<file path="src/rtl/exec_int_sched_pkg.sv">
// Shared types for the integer issue controller: opcode/funct7 constants,
// latency class and the in-flight tag entry carried down the tag pipeline.
package exec_int_sched_pkg;

   localparam int XLEN = 64;

   localparam logic [4:0] OPC_OP        = 5'b01100;
   localparam logic [4:0] OPC_OP_32     = 5'b01110;
   localparam logic [6:0] FUNCT7_MULDIV = 7'b0000001;

   typedef enum logic {
      LAT_ALU = 1'b0,
      LAT_MUL = 1'b1
   } lat_class_t;

   typedef struct packed {
      logic       v;
      logic [4:0] rd;
      logic       is_mul;
      logic       killed;
   } tag_t;

   // Register-register M-extension ops take the two-cycle multiplier path.
   function automatic lat_class_t classify(input logic [4:0] opcode,
                                           input logic [6:0] funct7);
      if ((opcode == OPC_OP || opcode == OPC_OP_32) && funct7 == FUNCT7_MULDIV)
         return LAT_MUL;
      return LAT_ALU;
   endfunction

endpackage

</file>
<file path="src/rtl/int_scoreboard.sv">
// Busy-register vector for the two tag slots plus the RAW check, with a bypass
// for a slot whose result is being written back cleanly this cycle.
module int_scoreboard (
   input  logic        s1_live,
   input  logic [4:0]  s1_rd,
   input  logic        s1_bypass,
   input  logic        s2_live,
   input  logic [4:0]  s2_rd,
   input  logic        s2_bypass,
   input  logic [4:0]  rs1,
   input  logic [4:0]  rs2,
   output logic [31:0] rd_busy,
   output logic        raw_hazard
);

   logic [31:0] s1_vec;
   logic [31:0] s2_vec;
   logic [31:0] hold_vec;

   always_comb begin
      s1_vec = '0;
      s2_vec = '0;
      if (s1_live && s1_rd != 5'd0) s1_vec[s1_rd] = 1'b1;
      if (s2_live && s2_rd != 5'd0) s2_vec[s2_rd] = 1'b1;
   end

   assign rd_busy = s1_vec | s2_vec;

   // A slot retiring with good data this cycle no longer blocks its readers.
   assign hold_vec = (s1_bypass ? 32'd0 : s1_vec) | (s2_bypass ? 32'd0 : s2_vec);

   assign raw_hazard = (rs1 != 5'd0 && hold_vec[rs1]) ||
                       (rs2 != 5'd0 && hold_vec[rs2]);

endmodule

</file>
<file path="src/rtl/exec_int_sched.sv">
// Issue controller in front of exec_int: handshake with decode, tag pipeline
// pairing untagged results with rd, MUL/ALU latency rules, RAW stall and flush.
module exec_int_sched
   import exec_int_sched_pkg::*;
#(
   parameter int STALL_CNT_W = 32
) (
   input  logic                   clk,
   input  logic                   rst,
   input  logic                   flush,
   input  logic                   in_valid,
   output logic                   in_ready,
   input  logic [4:0]             in_opcode,
   input  logic [6:0]             in_funct7,
   input  logic [4:0]             in_rd,
   input  logic [4:0]             in_rs1,
   input  logic [4:0]             in_rs2,
   output logic                   issue_valid,
   input  logic                   int_output_valid,
   input  logic                   int_exception,
   input  logic [3:0]             int_trap_cause,
   input  logic [XLEN-1:0]        int_result,
   output logic                   wb_valid,
   output logic [4:0]             wb_rd,
   output logic [XLEN-1:0]        wb_data,
   output logic                   wb_exception,
   output logic [3:0]             wb_trap_cause,
   output logic [31:0]            rd_busy,
   output logic                   protocol_error,
   output logic [STALL_CNT_W-1:0] stall_cycles
);

   tag_t s1;
   tag_t s2;

   logic in_is_mul;
   logic s1_mul_pending;
   logic s1_done;
   logic s2_done;
   logic completing;
   logic done_killed;
   logic good_wb;
   logic raw_hazard;

   assign in_is_mul      = (classify(in_opcode, in_funct7) == LAT_MUL);
   assign s1_mul_pending = s1.v && s1.is_mul;

   // S2 only ever holds multiplies; at most one slot retires per cycle.
   assign s1_done     = s1.v && !s1.is_mul;
   assign s2_done     = s2.v && s2.is_mul;
   assign completing  = s1_done || s2_done;
   assign done_killed = s1_done ? s1.killed : s2.killed;

   assign wb_valid      = !rst && int_output_valid && completing && !done_killed;
   assign wb_rd         = s1_done ? s1.rd : s2.rd;
   assign wb_data       = int_result;
   assign wb_exception  = int_exception;
   assign wb_trap_cause = int_trap_cause;
   assign good_wb       = wb_valid && !int_exception;

   int_scoreboard u_int_scoreboard (
      .s1_live    (s1.v && !s1.killed),
      .s1_rd      (s1.rd),
      .s1_bypass  (s1_done && good_wb),
      .s2_live    (s2.v && !s2.killed),
      .s2_rd      (s2.rd),
      .s2_bypass  (s2_done && good_wb),
      .rs1        (in_rs1),
      .rs2        (in_rs2),
      .rd_busy    (rd_busy),
      .raw_hazard (raw_hazard)
   );

   // Issuing behind a MUL in S1 would make exec_int drop the pending product.
   assign in_ready    = !rst && !flush && !s1_mul_pending && !raw_hazard;
   assign issue_valid = in_valid && in_ready;

   always_ff @(posedge clk) begin
      if (rst) begin
         s1             <= '0;
         s2             <= '0;
         protocol_error <= 1'b0;
         stall_cycles   <= '0;
      end else begin
         if (issue_valid)
            s1 <= '{v: 1'b1, rd: in_rd, is_mul: in_is_mul, killed: 1'b0};
         else
            s1 <= '0;

         if (s1_mul_pending)
            s2 <= '{v: 1'b1, rd: s1.rd, is_mul: 1'b1, killed: s1.killed | flush};
         else
            s2 <= '0;

         if (int_output_valid != completing)
            protocol_error <= 1'b1;

         if (in_valid && !in_ready && !flush && stall_cycles != '1)
            stall_cycles <= stall_cycles + STALL_CNT_W'(1);
      end
   end

endmodule

</file>
<file path="config.mk">
export PLATFORM = ihp-sg13g2
export DESIGN_NAME = exec_int_sched
export DESIGN_NICKNAME = d
export VERILOG_FILES = /design/src/rtl/exec_int_sched_pkg.sv /design/src/rtl/int_scoreboard.sv /design/src/rtl/exec_int_sched.sv
export SDC_FILE = /design/constraint.sdc
export NUM_CORES = 1
export LEC_CHECK = 0
export BUFFER_PORTS_ARGS = -buffer_cell sg13g2_buf_2
export CORE_UTILIZATION = 44
export CTS_CLUSTER_DIAMETER = 30
export DETAILED_ROUTE_END_ITERATION = 12
export GPL_ROUTABILITY_DRIVEN = 0
export PLACE_DENSITY = 0.84
export SKIP_LAST_GASP = 1
export SYNTH_ARGS = -nofsm -noshare
export SYNTH_HDL_FRONTEND = slang
export SYNTH_HIERARCHICAL = 1
export SYNTH_SLANG_ARGS = --single-unit
export TNS_END_PERCENT = 5
</file>
<file path="constraint.sdc">
create_clock -name clk -period 3.1 [get_ports clk]
set_clock_uncertainty 0.1 [all_clocks]
set_input_delay 0.62 -clock clk [delete_from_list [all_inputs] [get_ports clk]]
set_output_delay 0.62 -clock clk [all_outputs]
set_load 0.01 [all_outputs]
</file>
**Yosys cells after proc, flatten, opt, wreduce, memory -nomap -nowiden**

Index checks and enable logic that the tools add are counted.

- Bits in registers: 49
- Input port bits: 101
- Output and inout bits: 142
- Logic and storage cells: 92

- Add/sub/neg operators: 1
- Magnitude comparators: 6
- Equal/unequal tests: 5
- Muxes and demuxes: 19
- Bitwise logic cells: 6
- Reduce and logical (&&, ||, !) cells: 45

Operators with widths:

| operator | number |
|---|---|
| $mux 32 | 4 |
| $or 32x32->32 | 2 |
| $add 32x1->32 const B | 1 |
| $ne 32x32->1 const B | 1 |
| $logic_and 1x1->1 | 25 |
| $lt 5x6->1 const B | 4 |
| $reduce_bool 5->1 | 4 |
| $mux 8 | 2 |
| $bmux 1 s5 | 2 |
| $demux 1 s5 | 2 |
| $eq 5x4->1 const B | 2 |
| $ge 5x1->1 const B | 2 |
| $logic_not 1->1 | 10 |
| $mux 1 | 8 |
| $eq 7x1->1 const B | 1 |
| $mux 5 | 1 |
| $reduce_or 2->1 | 2 |
| $logic_or 1x1->1 | 3 |
| $not 1->1 | 3 |
| $reduce_or 3->1 | 1 |
| $ne 1x1->1 | 1 |
| $or 1x1->1 | 1 |

**Depth between registers and ports, before layout**

Gate-level depths: netlist of run 1.

- Word-level depth: 19
- Depth in mapped cells: 20
- Mapped depth without buffers: 16

**Modules after synthesis**

Netlist of run 1, hierarchy kept.

By module, submodules not included:

| module | instances | cells each | area each (sq um) | seq. area each (sq um) |
|---|---|---|---|---|
| exec_int_sched | 1 | 333 | 4,975.1 | 2,302.5 |
| int_scoreboard | 1 | 240 | 2,573.3 | 0.0 |

**Worst setup path before layout of run 1**

No wires, ideal clock.

- Path kind: input to output
- Start: input rst
- End: output issue_valid
- Arrival: 2,537 ps
- Data required time: 2,380 ps
- Setup slack: -157 ps
- Stages on the path: 16
- Path buffers: 3
- Path through: buf_1 > nor3_1 > and3_1 > nor2b_2 > buf_8 > a221oi_1 > a21oi_1 > mux4_1 > a221oi_1 > nand3b_1 > nand4_1 > nor2_1 > nand2_1 > nor2_1 > and2_1 > buf_1

- Cells in the longest elaborated chain, start to end: 15
- Elaborated cells on any way between the ends: 22
- Those cells by class: 6 x mux; 1 x bitwise; 15 x reduce/logical

RTL lines:

| what | RTL line | text |
|---|---|---|
| from (decl) | exec_int_sched.sv:9 | `input logic rst,` |
| $logic_not 1->1 * | exec_int_sched.sv:54 | `assign wb_valid = !rst && int_output_valid && completing && !done_killed;` |
| $logic_and 1x1->1 * (3 in series) | exec_int_sched.sv:54 |  |
| named net wb_valid | exec_int_sched.sv:23 | `output logic wb_valid,` |
| $logic_and 1x1->1 * | exec_int_sched.sv:59 | `assign good_wb = wb_valid && !int_exception;` |
| $logic_and 1x1->1 (on tied branches) | exec_int_sched.sv:64, exec_int_sched.sv:67 |  |
| $mux 32 | int_scoreboard.sv:30 | `assign hold_vec = (s1_bypass ? 32'd0 : s1_vec) \| (s2_bypass ? 32'd0 : s2_vec);` |
| $or 32x32->32 * | int_scoreboard.sv:30 |  |
| $bmux 1 s5 (on tied branches) | int_scoreboard.sv:32, int_scoreboard.sv:33 |  |
| $mux 1 (on tied branches) | int_scoreboard.sv:32, int_scoreboard.sv:33 |  |
| $logic_and 1x1->1 (on tied branches) | int_scoreboard.sv:32, int_scoreboard.sv:33 |  |
| $logic_or 1x1->1 * | int_scoreboard.sv:32 | `assign raw_hazard = (rs1 != 5'd0 && hold_vec[rs1]) \|\|` |
| named net raw_hazard | exec_int_sched.sv:43 | `logic raw_hazard;` |
| $logic_not 1->1 * | exec_int_sched.sv:75 | `assign in_ready = !rst && !flush && !s1_mul_pending && !raw_hazard;` |
| $logic_and 1x1->1 * | exec_int_sched.sv:75 |  |
| named net in_ready | exec_int_sched.sv:12 | `output logic in_ready,` |
| $logic_and 1x1->1 * | exec_int_sched.sv:76 | `assign issue_valid = in_valid && in_ready;` |
| to (decl) | exec_int_sched.sv:18 | `output logic issue_valid,` |

The timed path passes the listed nets; every way through them passes the cells marked *. The select of a mux whose other input is x is not followed.

**Final worst setup path of run 1**

- Start: input int_output_valid
- End: output issue_valid

- Cells in the longest elaborated chain, start to end: 14
- Elaborated cells on any way between the ends: 19
- Those cells by class: 6 x mux; 1 x bitwise; 12 x reduce/logical

RTL lines:

| what | RTL line | text |
|---|---|---|
| from (decl) | exec_int_sched.sv:19 | `input logic int_output_valid,` |
| $logic_and 1x1->1 * (3 in series) | exec_int_sched.sv:54 |  |
| $logic_and 1x1->1 * | exec_int_sched.sv:59 |  |
| $logic_and 1x1->1 (on tied branches) | exec_int_sched.sv:64, exec_int_sched.sv:67 |  |
| $mux 32 | int_scoreboard.sv:30 |  |
| $or 32x32->32 * | int_scoreboard.sv:30 |  |
| $bmux 1 s5 (on tied branches) | int_scoreboard.sv:32, int_scoreboard.sv:33 |  |
| $mux 1 (on tied branches) | int_scoreboard.sv:32, int_scoreboard.sv:33 |  |
| $logic_and 1x1->1 (on tied branches) | int_scoreboard.sv:32, int_scoreboard.sv:33 |  |
| $logic_or 1x1->1 * | int_scoreboard.sv:32 |  |
| named net raw_hazard | exec_int_sched.sv:43 |  |
| $logic_not 1->1 * | exec_int_sched.sv:75 |  |
| $logic_and 1x1->1 * | exec_int_sched.sv:75 |  |
| $logic_and 1x1->1 * | exec_int_sched.sv:76 |  |

Marked as above.

==> results.toml, run 1 <==
[synthesis]
yosys.area_share.simple_pct = 29.47
synth_area_leaders = "dfrbpq_1 31%, buf_1 7.9%, a22oi_1 5.2%, o21ai_1 4.9%, mux2_1 4.6%"
netlist_area_um2 = 7550
ys_ff_latch = 47
synth_compound_area_share_pct = 17.94
post-synth-top-area-cell = "dfrbpq_1"
yosysWarnings = 4
synth_comb_area_leader = "simple AND/OR/NAND/NOR gates"
syn_inst = 573
synth_top_area_share_pct = 30.50
ys_seq_area_share_pct = 30.50
synthXorXnorAreaFrac_pct = 0.3846
synth.avg_cell_area_um2 = 13.18
synth_cell_type_count = 37
muxShareOfSynthArea_pct = 8.100

[layout]
area_growth_pct = 18.14
multi_input_area_um2 = 4262
finish.instance_area_um2 = 8920
fillers = 976
diodes = 0
layout-drive-gt1-share_pct = 21.47
final_nets = 824
regArea_um2 = 2304

[worst_setup_path]
end_kind = "output port"
startpoint_type = "input pin"
path_max_fanout = 7
required_ns = 2.38
arrival_ns = 2.46
crit_type = "input pin to output port"

[sta]
slew_headroom_pct = 88.00
drv_fanout = 0
rsz0062_at_grt = "yes"
max_freq_ghz = 0.3148
period_minus_slack_ns = 3.176
setup_viol = 2
worst_slew_pin_slew_ns = 0.3009
hold_violations = 0
fin_crit_sh_pct = 102.5
timing.final.ws_setup_ns = -0.07614
drv_slew = 0

[grt]
overflow = 0
grt_pass1_wl_um = 29220
grt_pass1_vias = 4483
antenna_found_initial = 0
grt_max_degree = 9
grt_usage_pct = 8.839

[detailed_routing]
num_vias = 4630
routedWlPerCell_um = 25.49
drc_errors = 0
drt_iter0_markers = 358
final_antenna_net_count = 0
avgViaCountPerCell = 6.413
wl_um = 18410
drtPass1Iterations = 5

[power_and_ir_drop]
p_per_area_nw_per_um2 = 131.0
peakVddDrop_uv = 2144
leakagePower_nw = 534.4

[placement]
portBuffers = 104
hpwl_um = 15100
dp_slack_ns = -0.1813
place_area_um2 = 8571

[worst_hold_path]
hold_class = "register to register"

[clock_network]
clockBufferDepth = 2
cts_sinks = 47
h-tree-depth = 3
ctsRootBufferMaster = "buf_4"
numCtsBuffers = 9
cts_hold_buf = 0
clkTransAtPathRegs_ns = 0.04
cts_tree = "built"
clock_latency_ns = 0.23

[floorplanning]
die_w_um = 166.0
die_height_um = 166.0
row_count = 34
initial_core_util_pct = 44.99
ioPinCount = 243
die_area_um2 = 27550
nWellTaps = 0
core_area_um2 = 16780

[flow_run]
drv_cap = 0

[outcome]
failed_checks = "setup timing"
status = "complete, but fails checks"
cell families (layout without fill, tap and decap cells):
kind of cell,after synthesis,after routing
other,2,48
xor gates and xnor gates,2,2
muxes,26,26
AOI/OAI and AO/OA,131,131
buffers and inverters,128,231
DFF,47,47
and+or+nand+nor,237,237
per-layer routing:
metal	vias up	wire length (µm)	global-route usage [%]	share of wire, %
Metal1	2263	-	-	-
Metal2	2120	9280	23.56	50
Metal3	247	7652	12.65	42
Metal4	0	1474	0.5257	8.0
Metal5	-	0	0	0
cell type report:
type / count / share of cell area (%)
multi-input combinational: 396 / 47.78
sequential: 47 / 25.83
timing repair buffer: 192 / 19.04
tie: 48 / 3.906
inverter: 29 / 1.912
clock buffer: 9 / 1.465
clock inverter: 1 / 0.06103
final timing paths:
kind,startpoint,to,slack (ns),cells after the start
setup / recovery,int_output_valid,issue_valid,-0.08,20
hold reg to reg,protocol_error,protocol_error,0.21,2
hold / removal,protocol_error,protocol_error,0.21,2
setup reg to reg,s2[7],stall_cycles[8],0.09,18
critical path, stage by stage:
cell and delay (ns):
buf_16 0.05, inv_8 0.02, nor3_2 0.11, and3_2 0.19, buf_1 0.09, nor2_2 0.06
buf_8 0.09, a22oi_1 0.11, buf_2 0.11, a21oi_2 0.06, a221oi_1 0.16, o21ai_1 0.08
nand3_1 0.06, nand4_1 0.12, buf_2 0.11, nor2_2 0.06, nand2_2 0.06, nor2_2 0.06
and2_1 0.11, buf_2 0.09
cell usage in the layout, fill, tap and decap left out, types with 6 or more instances in the layout:
master    Yosys  routed
nor2_1       36      32
a22oi_1      36      36
nand4_1      11      11
and4_1       10      10
dfrbpq_1     47      46
tiehi         1      47
nor2_2        6      10
nand2b_1     15      15
a21oi_1      35      34
a221oi_1     18      18
nor2b_1      20      19
buf_4         6      11
inv_1        29      29
o21ai_1      41      41
nand2_1      43      42
nand3_1      10      10
nor3_1       22      20
nor2b_2       5       6
mux4_1        7       7
and2_1       26      26
buf_2         6     109
buf_1        82      78
mux2_1       19      19
synthesized netlist by cell type:
master     n
tielo      1
dfrbpq_1  47
nor3_2     2
and4_1    10
xnor2_1    2
a21o_1     1
nor3_1    22
nor4_1     5
nand3b_1   3
mux2_1    19
a22oi_1   36
nand3_1   10
a221oi_1  18
and3_1     6
or3_1      5
a21oi_1   35
tiehi      1
buf_8      5
nand4_1   11
or4_1      2
nor2_2     6
inv_1     29
or3_2      2
and2_1    26
mux4_1     7
buf_2      6
nor2b_2    5
nand2b_1  15
buf_1     82
nand2_2    3
or2_1      4
nor2b_1   20
buf_4      6
nor4_2     1
nand2_1   43
o21ai_1   41
nor2_1    36
sequential cells by signal (all words and copies together) (netlist names):
register and cells:
s1 7, protocol_error 1, s2 7, stall_cycles 32
where the power goes:
group / total, mW / internal, mW / switching, mW
sequential: 0.827 / 0.823 / 0.00402
clock: 0.235 / 0.108 / 0.127
combinational: 0.107 / 0.0499 / 0.0566
stage by stage:
step                      cells  power, mW  TNS [ns]  utilization (%)  hold WS, ns
after global placement      701     0.9305  -0.07968            51.08       0.1798
after global routing        722      1.212    -2.870            53.16       0.2425
after CTS                   717      1.171  -0.06051            52.49       0.2142
after detailed placement    701     0.9347    -2.447            51.08       0.2017
after floorplan             619     0.9271         0                -       0.1831
final                       722      1.168   -0.1343            53.16       0.2115
what timing repair did:
| action | in CTS | in global routing |
|---|---|---|
| cloned | 0 | 0 |
| resized for setup | 8 | 12 |
| endpoints found under the setup margin | 2 | 33 |
| setup buffers | 7 | 5 |
| pin swaps | 12 | 10 |
Power figures use the tool's default switching activity.
==> run 2: changes to the inputs <==
--- a/config.mk
+++ b/config.mk
@@ -6,6 +6,7 @@
 export NUM_CORES = 1
 export LEC_CHECK = 0
 export BUFFER_PORTS_ARGS = -buffer_cell sg13g2_buf_2
+export CORE_MARGIN = 25
 export CORE_UTILIZATION = 44
 export CTS_CLUSTER_DIAMETER = 30
 export DETAILED_ROUTE_END_ITERATION = 12
==> results.toml, run 2 (synthesis gave the netlist of run 1 again) <==
[clock_network]
h-tree-depth = 3
ctsRootBufferMaster = "buf_4"
cts_sinks = 47
clkTransAtPathRegs_ns = 0.04
clockBufferDepth = 2
cts_tree = "built"
cts_hold_buf = 0
numCtsBuffers = 9
clock_latency_ns = 0.23

[detailed_routing]
drc_errors = 0
routedWlPerCell_um = 26.75
wl_metal4_um = 1315
drtPass1Iterations = 5
final_antenna_net_count = 0
metal2_length_um = 10200
wl_um = 19740
num_vias = 4742
wl_metal3_um = 8210
drt_iter0_markers = 388
avgViaCountPerCell = 6.425

[power_and_ir_drop]
leakagePower_nw = 519.6
p_int_mw = 0.9831
p_per_area_nw_per_um2 = 129.5
p_comb_share_pct = 9.6
p_sw_share_pct = 16.14
power.switching_mw = 0.1893
p_seq_share_pct = 70.5
clkPwrFrac_pct = 19.9
peakVddDrop_uv = 1746
finalPower_mw = 1.173

[grt]
grt_max_degree = 9
grt_pass1_wl_um = 30220
grt_usage_pct = 7.716
antenna_found_initial = 0
grt_pass1_vias = 4508
overflow = 0

[placement]
hpwl_um = 16070
place_area_um2 = 8637
portBuffers = 104

[sta]
max_freq_ghz = 0.3097
fin_crit_sh_pct = 104.2
worst_slew_pin_slew_ns = 0.3455
period_minus_slack_ns = 3.229
rsz0062_at_grt = "yes"
drv_fanout = 0
final.setup.tns_ns = -0.2664
setup_viol = 3
hold_violations = 0
slew_headroom_pct = 86.22
timing.final.ws_setup_ns = -0.1292
drv_slew = 0

[floorplanning]
initial_core_util_pct = 45.16
row_count = 34
nWellTaps = 0
core_area_um2 = 16720
ioPinCount = 243
die_w_um = 181.0
die_height_um = 181.0
die_area_um2 = 32760

[worst_setup_path]
crit_type = "input pin to output port"
required_ns = 2.38
end_kind = "output port"
path_max_fanout = 7
path_cells = "buf_16 -> inv_8 -> nor3_2 -> and3_2 -> buf_2 -> nor2_2 -> buf_8 -> a22oi_1 -> nor3_2 -> or4_1 -> a221oi_1 -> nand3b_1 -> nand4_1 -> buf_2 -> nor2_2 -> nand2_2 -> nor2_2 -> and2_1 -> buf_2"
startpoint_type = "input pin"
arrival_ns = 2.51
slowest_stage = "and3_2"
max_stage_delay_ns = 0.20

[flow_run]
drv_cap = 0

[layout]
reg_top3 = "stall_cycles (32), s1 (7), s2 (7)"
layout_commonest_cell = "buf_2"
finish.instance_area_um2 = 9054
final_nets = 840
largest_register = "stall_cycles"
largest_register_ffs = 32
layout_common_cells = "107 x buf_2, 96 x buf_1, 47 x dfrbpq_1, 47 x tiehi"
area_growth_pct = 19.92
diodes = 0
layout-drive-gt1-share_pct = 21.82

[outcome]
failed_checks = "setup timing"
status = "complete, but fails checks"

[worst_hold_path]
hold_class = "register to register"
[run 2: per-stage QoR]
step / utilization, % / std cells / worst slack, ns / hold slack (ns)
2_1_floorplan: - / 619 / 0.01544 / 0.1831
3_3_place_gp: 51.66 / 711 / -0.07714 / 0.1982
3_5_place_dp: 51.66 / 711 / -0.1589 / 0.2088
4_1_cts: 53.85 / 739 / -0.03032 / 0.2220
5_1_grt: 54.16 / 738 / -0.2801 / 0.2326
6_report: 54.16 / 738 / -0.1292 / 0.2099
[run 2: timing repair]
item | CTS | global route
resized for setup | 14 | 13
endpoints found under the setup margin | 2 | 34
pin swaps | 16 | 12
setup buffers | 18 | 2
[run 2: per-layer routing]
layer   global-route usage, %  share of wire, %
Metal2                  20.27                52
Metal5                      0             0.096
Metal4                 0.4579               6.7
Metal3                  11.22                42
[run 2: final cells by class]
class	instances	area (µm²)
inverter	29	170.6
multi-input combinational	396	4307
timing repair buffer	208	1789
fill	979	7664
sequential	47	2302
clock inverter	1	5.443
tie	48	348.4
clock buffer	9	130.6
[run 2: critical path, delay by kind of cell]
family,cells,cell delay (ns)
AND/OR/NAND/NOR,11,1.15
buffers and inverters,6,0.46
AO/OA/AOI/OAI,2,0.29
[run 2: path summary, 6_finish.rpt]
| path | start | to | slack [ns] | cells past startpoint |
|---|---|---|---|---|
| min | protocol_error | protocol_error | 0.21 | 2 |
| max reg2reg | s1[7] | stall_cycles[0] | 0.03 | 30 |
| max | int_output_valid | issue_valid | -0.13 | 19 |
| min reg2reg | protocol_error | protocol_error | 0.21 | 2 |
[run 2: power by group through the flow]
stage,clock [mW],combinational [mW],sequential [mW]
final,0.233,0.113,0.827
after global routing,0.264,0.124,0.826
after CTS,0.241,0.109,0.826
after detailed placement,0,0.0971,0.838
after global placement,0,0.0932,0.837
after floorplan,0,0.0904,0.837
==> run 3: changes to the inputs <==
--- a/config.mk
+++ b/config.mk
@@ -6,8 +6,9 @@
 export NUM_CORES = 1
 export LEC_CHECK = 0
 export BUFFER_PORTS_ARGS = -buffer_cell sg13g2_buf_2
+export CAP_MARGIN = 25
 export CORE_MARGIN = 25
-export CORE_UTILIZATION = 44
+export CORE_UTILIZATION = 46
 export CTS_CLUSTER_DIAMETER = 30
 export DETAILED_ROUTE_END_ITERATION = 12
 export GPL_ROUTABILITY_DRIVEN = 0
@@ -15,6 +16,5 @@
 export SKIP_LAST_GASP = 1
 export SYNTH_ARGS = -nofsm -noshare
 export SYNTH_HDL_FRONTEND = slang
-export SYNTH_HIERARCHICAL = 1
 export SYNTH_SLANG_ARGS = --single-unit
 export TNS_END_PERCENT = 5
==> constraint.sdc (replaced) <==
create_clock -name clk -period 3.1 [get_ports clk]
set_clock_uncertainty 0.1 [all_clocks]
set_input_delay 0.62 -clock clk [delete_from_list [all_inputs] [get_ports clk]]
set_output_delay 0.62 -clock clk [all_outputs]
set_load 0.02 [all_outputs]
==> results.toml, run 3 <==
[floorplanning]
die_w_um = 189.5
die_area_um2 = 35900
initial_core_util_pct = 47.40
row_count = 36
ioPinCount = 243
nWellTaps = 0
die_height_um = 189.5
core_area_um2 = 18880

[sta]
setup_viol = 0
timing.final.ws_setup_ns = 0.1414
fin_crit_sh_pct = 95.44
hold_violations = 0
period_minus_slack_ns = 2.959
final.setup.tns_ns = 0
slew_headroom_pct = 87.42
max_freq_ghz = 0.3380
hold_slack_ns = 0.1932
drv_slew = 0
drv_fanout = 0
rsz0062_at_grt = "yes"
worst_slew_pin_slew_ns = 0.3155

[synthesis]
post-synth-top-area-cell = "dfrbpq_1"
synth_area_leaders = "dfrbpq_1 26%, nor2_1 8.3%, buf_1 8.0%, mux2_1 7.7%, nor2b_1 4.2%"
synth.avg_cell_area_um2 = 12.14
yosys-top-cells-count = "102 x nor2_1, 99 x buf_1, 47 x dfrbpq_1"
synth_top_area_share_pct = 25.73
synth_cell_type_count = 36
ys.flop_type = "dfrbpq_1"
yosysWarnings = 1
ys_ff_latch = 47
ys_seq_area_share_pct = 25.73
netlist_area_um2 = 8949
synth_most_common_cell = "nor2_1"
syn_inst = 737

[layout]
layout-drive-gt1-share_pct = 16.75
final_nets = 926
finish.instance_area_um2 = 9812
area_growth_pct = 9.651
diodes = 0
fin_util_pct = 51.98
largest_register = "stall_cycles"
layout_commonest_cell = "buf_2"
layout_common_cells = "105 x buf_2, 102 x nor2_1, 51 x buf_1"
largest_register_ffs = 32
reg_top3 = "stall_cycles (32), s1 (7), s2 (7)"

[detailed_routing]
routedWlPerCell_um = 26.89
avgViaCountPerCell = 6.313
num_vias = 5202
final_antenna_net_count = 0
drtPass1Iterations = 5
drc_errors = 0
drt_iter0_markers = 384
wl_um = 22160

[worst_setup_path]
startpoint = "int_output_valid"
worst-r2r-cell-count = 14
startpoint_type = "input pin"
required_ns = 2.38
path_max_fanout = 8
end_kind = "output port"
arrival_ns = 2.24
worst_r2r_startpoint = "s2[4]"
crit_type = "input pin to output port"

[power_and_ir_drop]
power.switching_mw = 0.2388
p_per_area_nw_per_um2 = 135.4
p_int_mw = 1.089
p_comb_share_pct = 10.0
peakVddDrop_uv = 1798
p_seq_share_pct = 62.6
clkPwrFrac_pct = 27.4
leakagePower_nw = 600.1
p_sw_share_pct = 17.97

[grt]
grt_pass1_vias = 5139
grt_pass1_wl_um = 33970
antenna_found_initial = 0
grt_usage_pct = 8.021
overflow = 0
grt_max_degree = 9

[clock_network]
clkTransAtPathRegs_ns = 0.03
clockBufferDepth = 2
clock_latency_ns = 0.17
cts_sinks = 47
h-tree-depth = 3
cts_tree = "built"
ctsRootBufferMaster = "buf_8"
cts-resized-gates = 0
cts_hold_buf = 0
numCtsBuffers = 9

[placement]
dp_slack_ns = 0.07749
place_area_um2 = 9533
hpwl_um = 18530
portBuffers = 104

[worst_hold_path]
min_from = "protocol_error"
hold_class = "register to register"
whs_path_depth = 2

[outcome]
status = "finished, final reports clean"

[flow_run]
drv_cap = 0
==> run 3: changes by cell type in the layout (fill, tap and decap cells not counted), moves of 7 or more <==
cell and delta:
or2_1 +12, nor3_1 +16, nor2_1 +72, and3_1 +7
buf_1 -45, a21o_1 +9, buf_4 -9, mux2_1 +19
nor2b_1 +23, nand3_1 +20, buf_8 +8
==> run 3: timing repair <==
| action | CTS | global route |
|---|---|---|
| endpoints found under the setup margin | 0 | 2 |
| endpoints found under the hold margin | 0 | 0 |
| setup buffers | 0 | 5 |
==> run 3: power by group through the flow <==
stage	combinational [mW]	sequential [mW]	clock [mW]
CTS	0.128	0.831	0.372
finish	0.133	0.831	0.364
global placement	0.125	0.839	0
floorplan	0.135	0.838	0
global route	0.147	0.832	0.391
detailed placement	0.127	0.839	0
==> run 3: area by class of cell <==
| class | count | area, µm² |
|---|---|---|
| fill | 1163 | 9065 |
| sequential | 47 | 2302 |
| tie | 48 | 348.4 |
| multi-input combinational | 538 | 5449 |
| clock inverter | 1 | 5.443 |
| inverter | 22 | 119.8 |
| timing repair buffer | 159 | 1375 |
| clock buffer | 9 | 212.3 |
==> run 3: path summary, 6_finish.rpt <==
kind                                    endpoint  slack (ns)
worst max-delay path                    in_ready        0.14
worst min-delay path              protocol_error        0.19
worst max register to register  stall_cycles[30]        0.35
worst min register to register    protocol_error        0.19
==> run 3: metal layers <==
metal   vias to the layer above  global-route usage, %  wire (µm)
Metal3                      242                  13.19      10130
Metal2                     2323                  19.25      10730
Metal1                     2635                      -          -
Metal5                        -                      0          9
Metal4                        2                 0.3083       1297
==> run 3: cells by family (layout without fill, tap and decap cells) <==
logic type / after synthesis / count (layout) / share of synthesized area, %
other cells: 2 / 48 / 0.1622
simple gates: 369 / 369 / 36.85
mux: 40 / 40 / 8.557
compound gates: 128 / 128 / 15.32
buf+inv: 150 / 191 / 13.22
flops: 47 / 47 / 25.73
xor+xnor: 1 / 1 / 0.1622
==> run 3: through the flow <==
| stage | std cells | power [mW] |
|---|---|---|
| after floorplan | 783 | 0.9739 |
| after global placement | 809 | 0.9639 |
| after detailed placement | 809 | 0.9665 |
| after CTS | 819 | 1.331 |
| after global routing | 824 | 1.370 |
| final | 824 | 1.329 |
==> run 3: critical path, cell delays in order <==
cell and delay [ns]:
buf_2 0.07, nor2b_2 0.14, nand3b_1 0.17, buf_4 0.14
a221oi_1 0.17, nor3_1 0.08, a221oi_1 0.10, a21o_1 0.15
and4_1 0.20, nand2_2 0.08, buf_1 0.12, nor2_1 0.08
buf_2 0.12
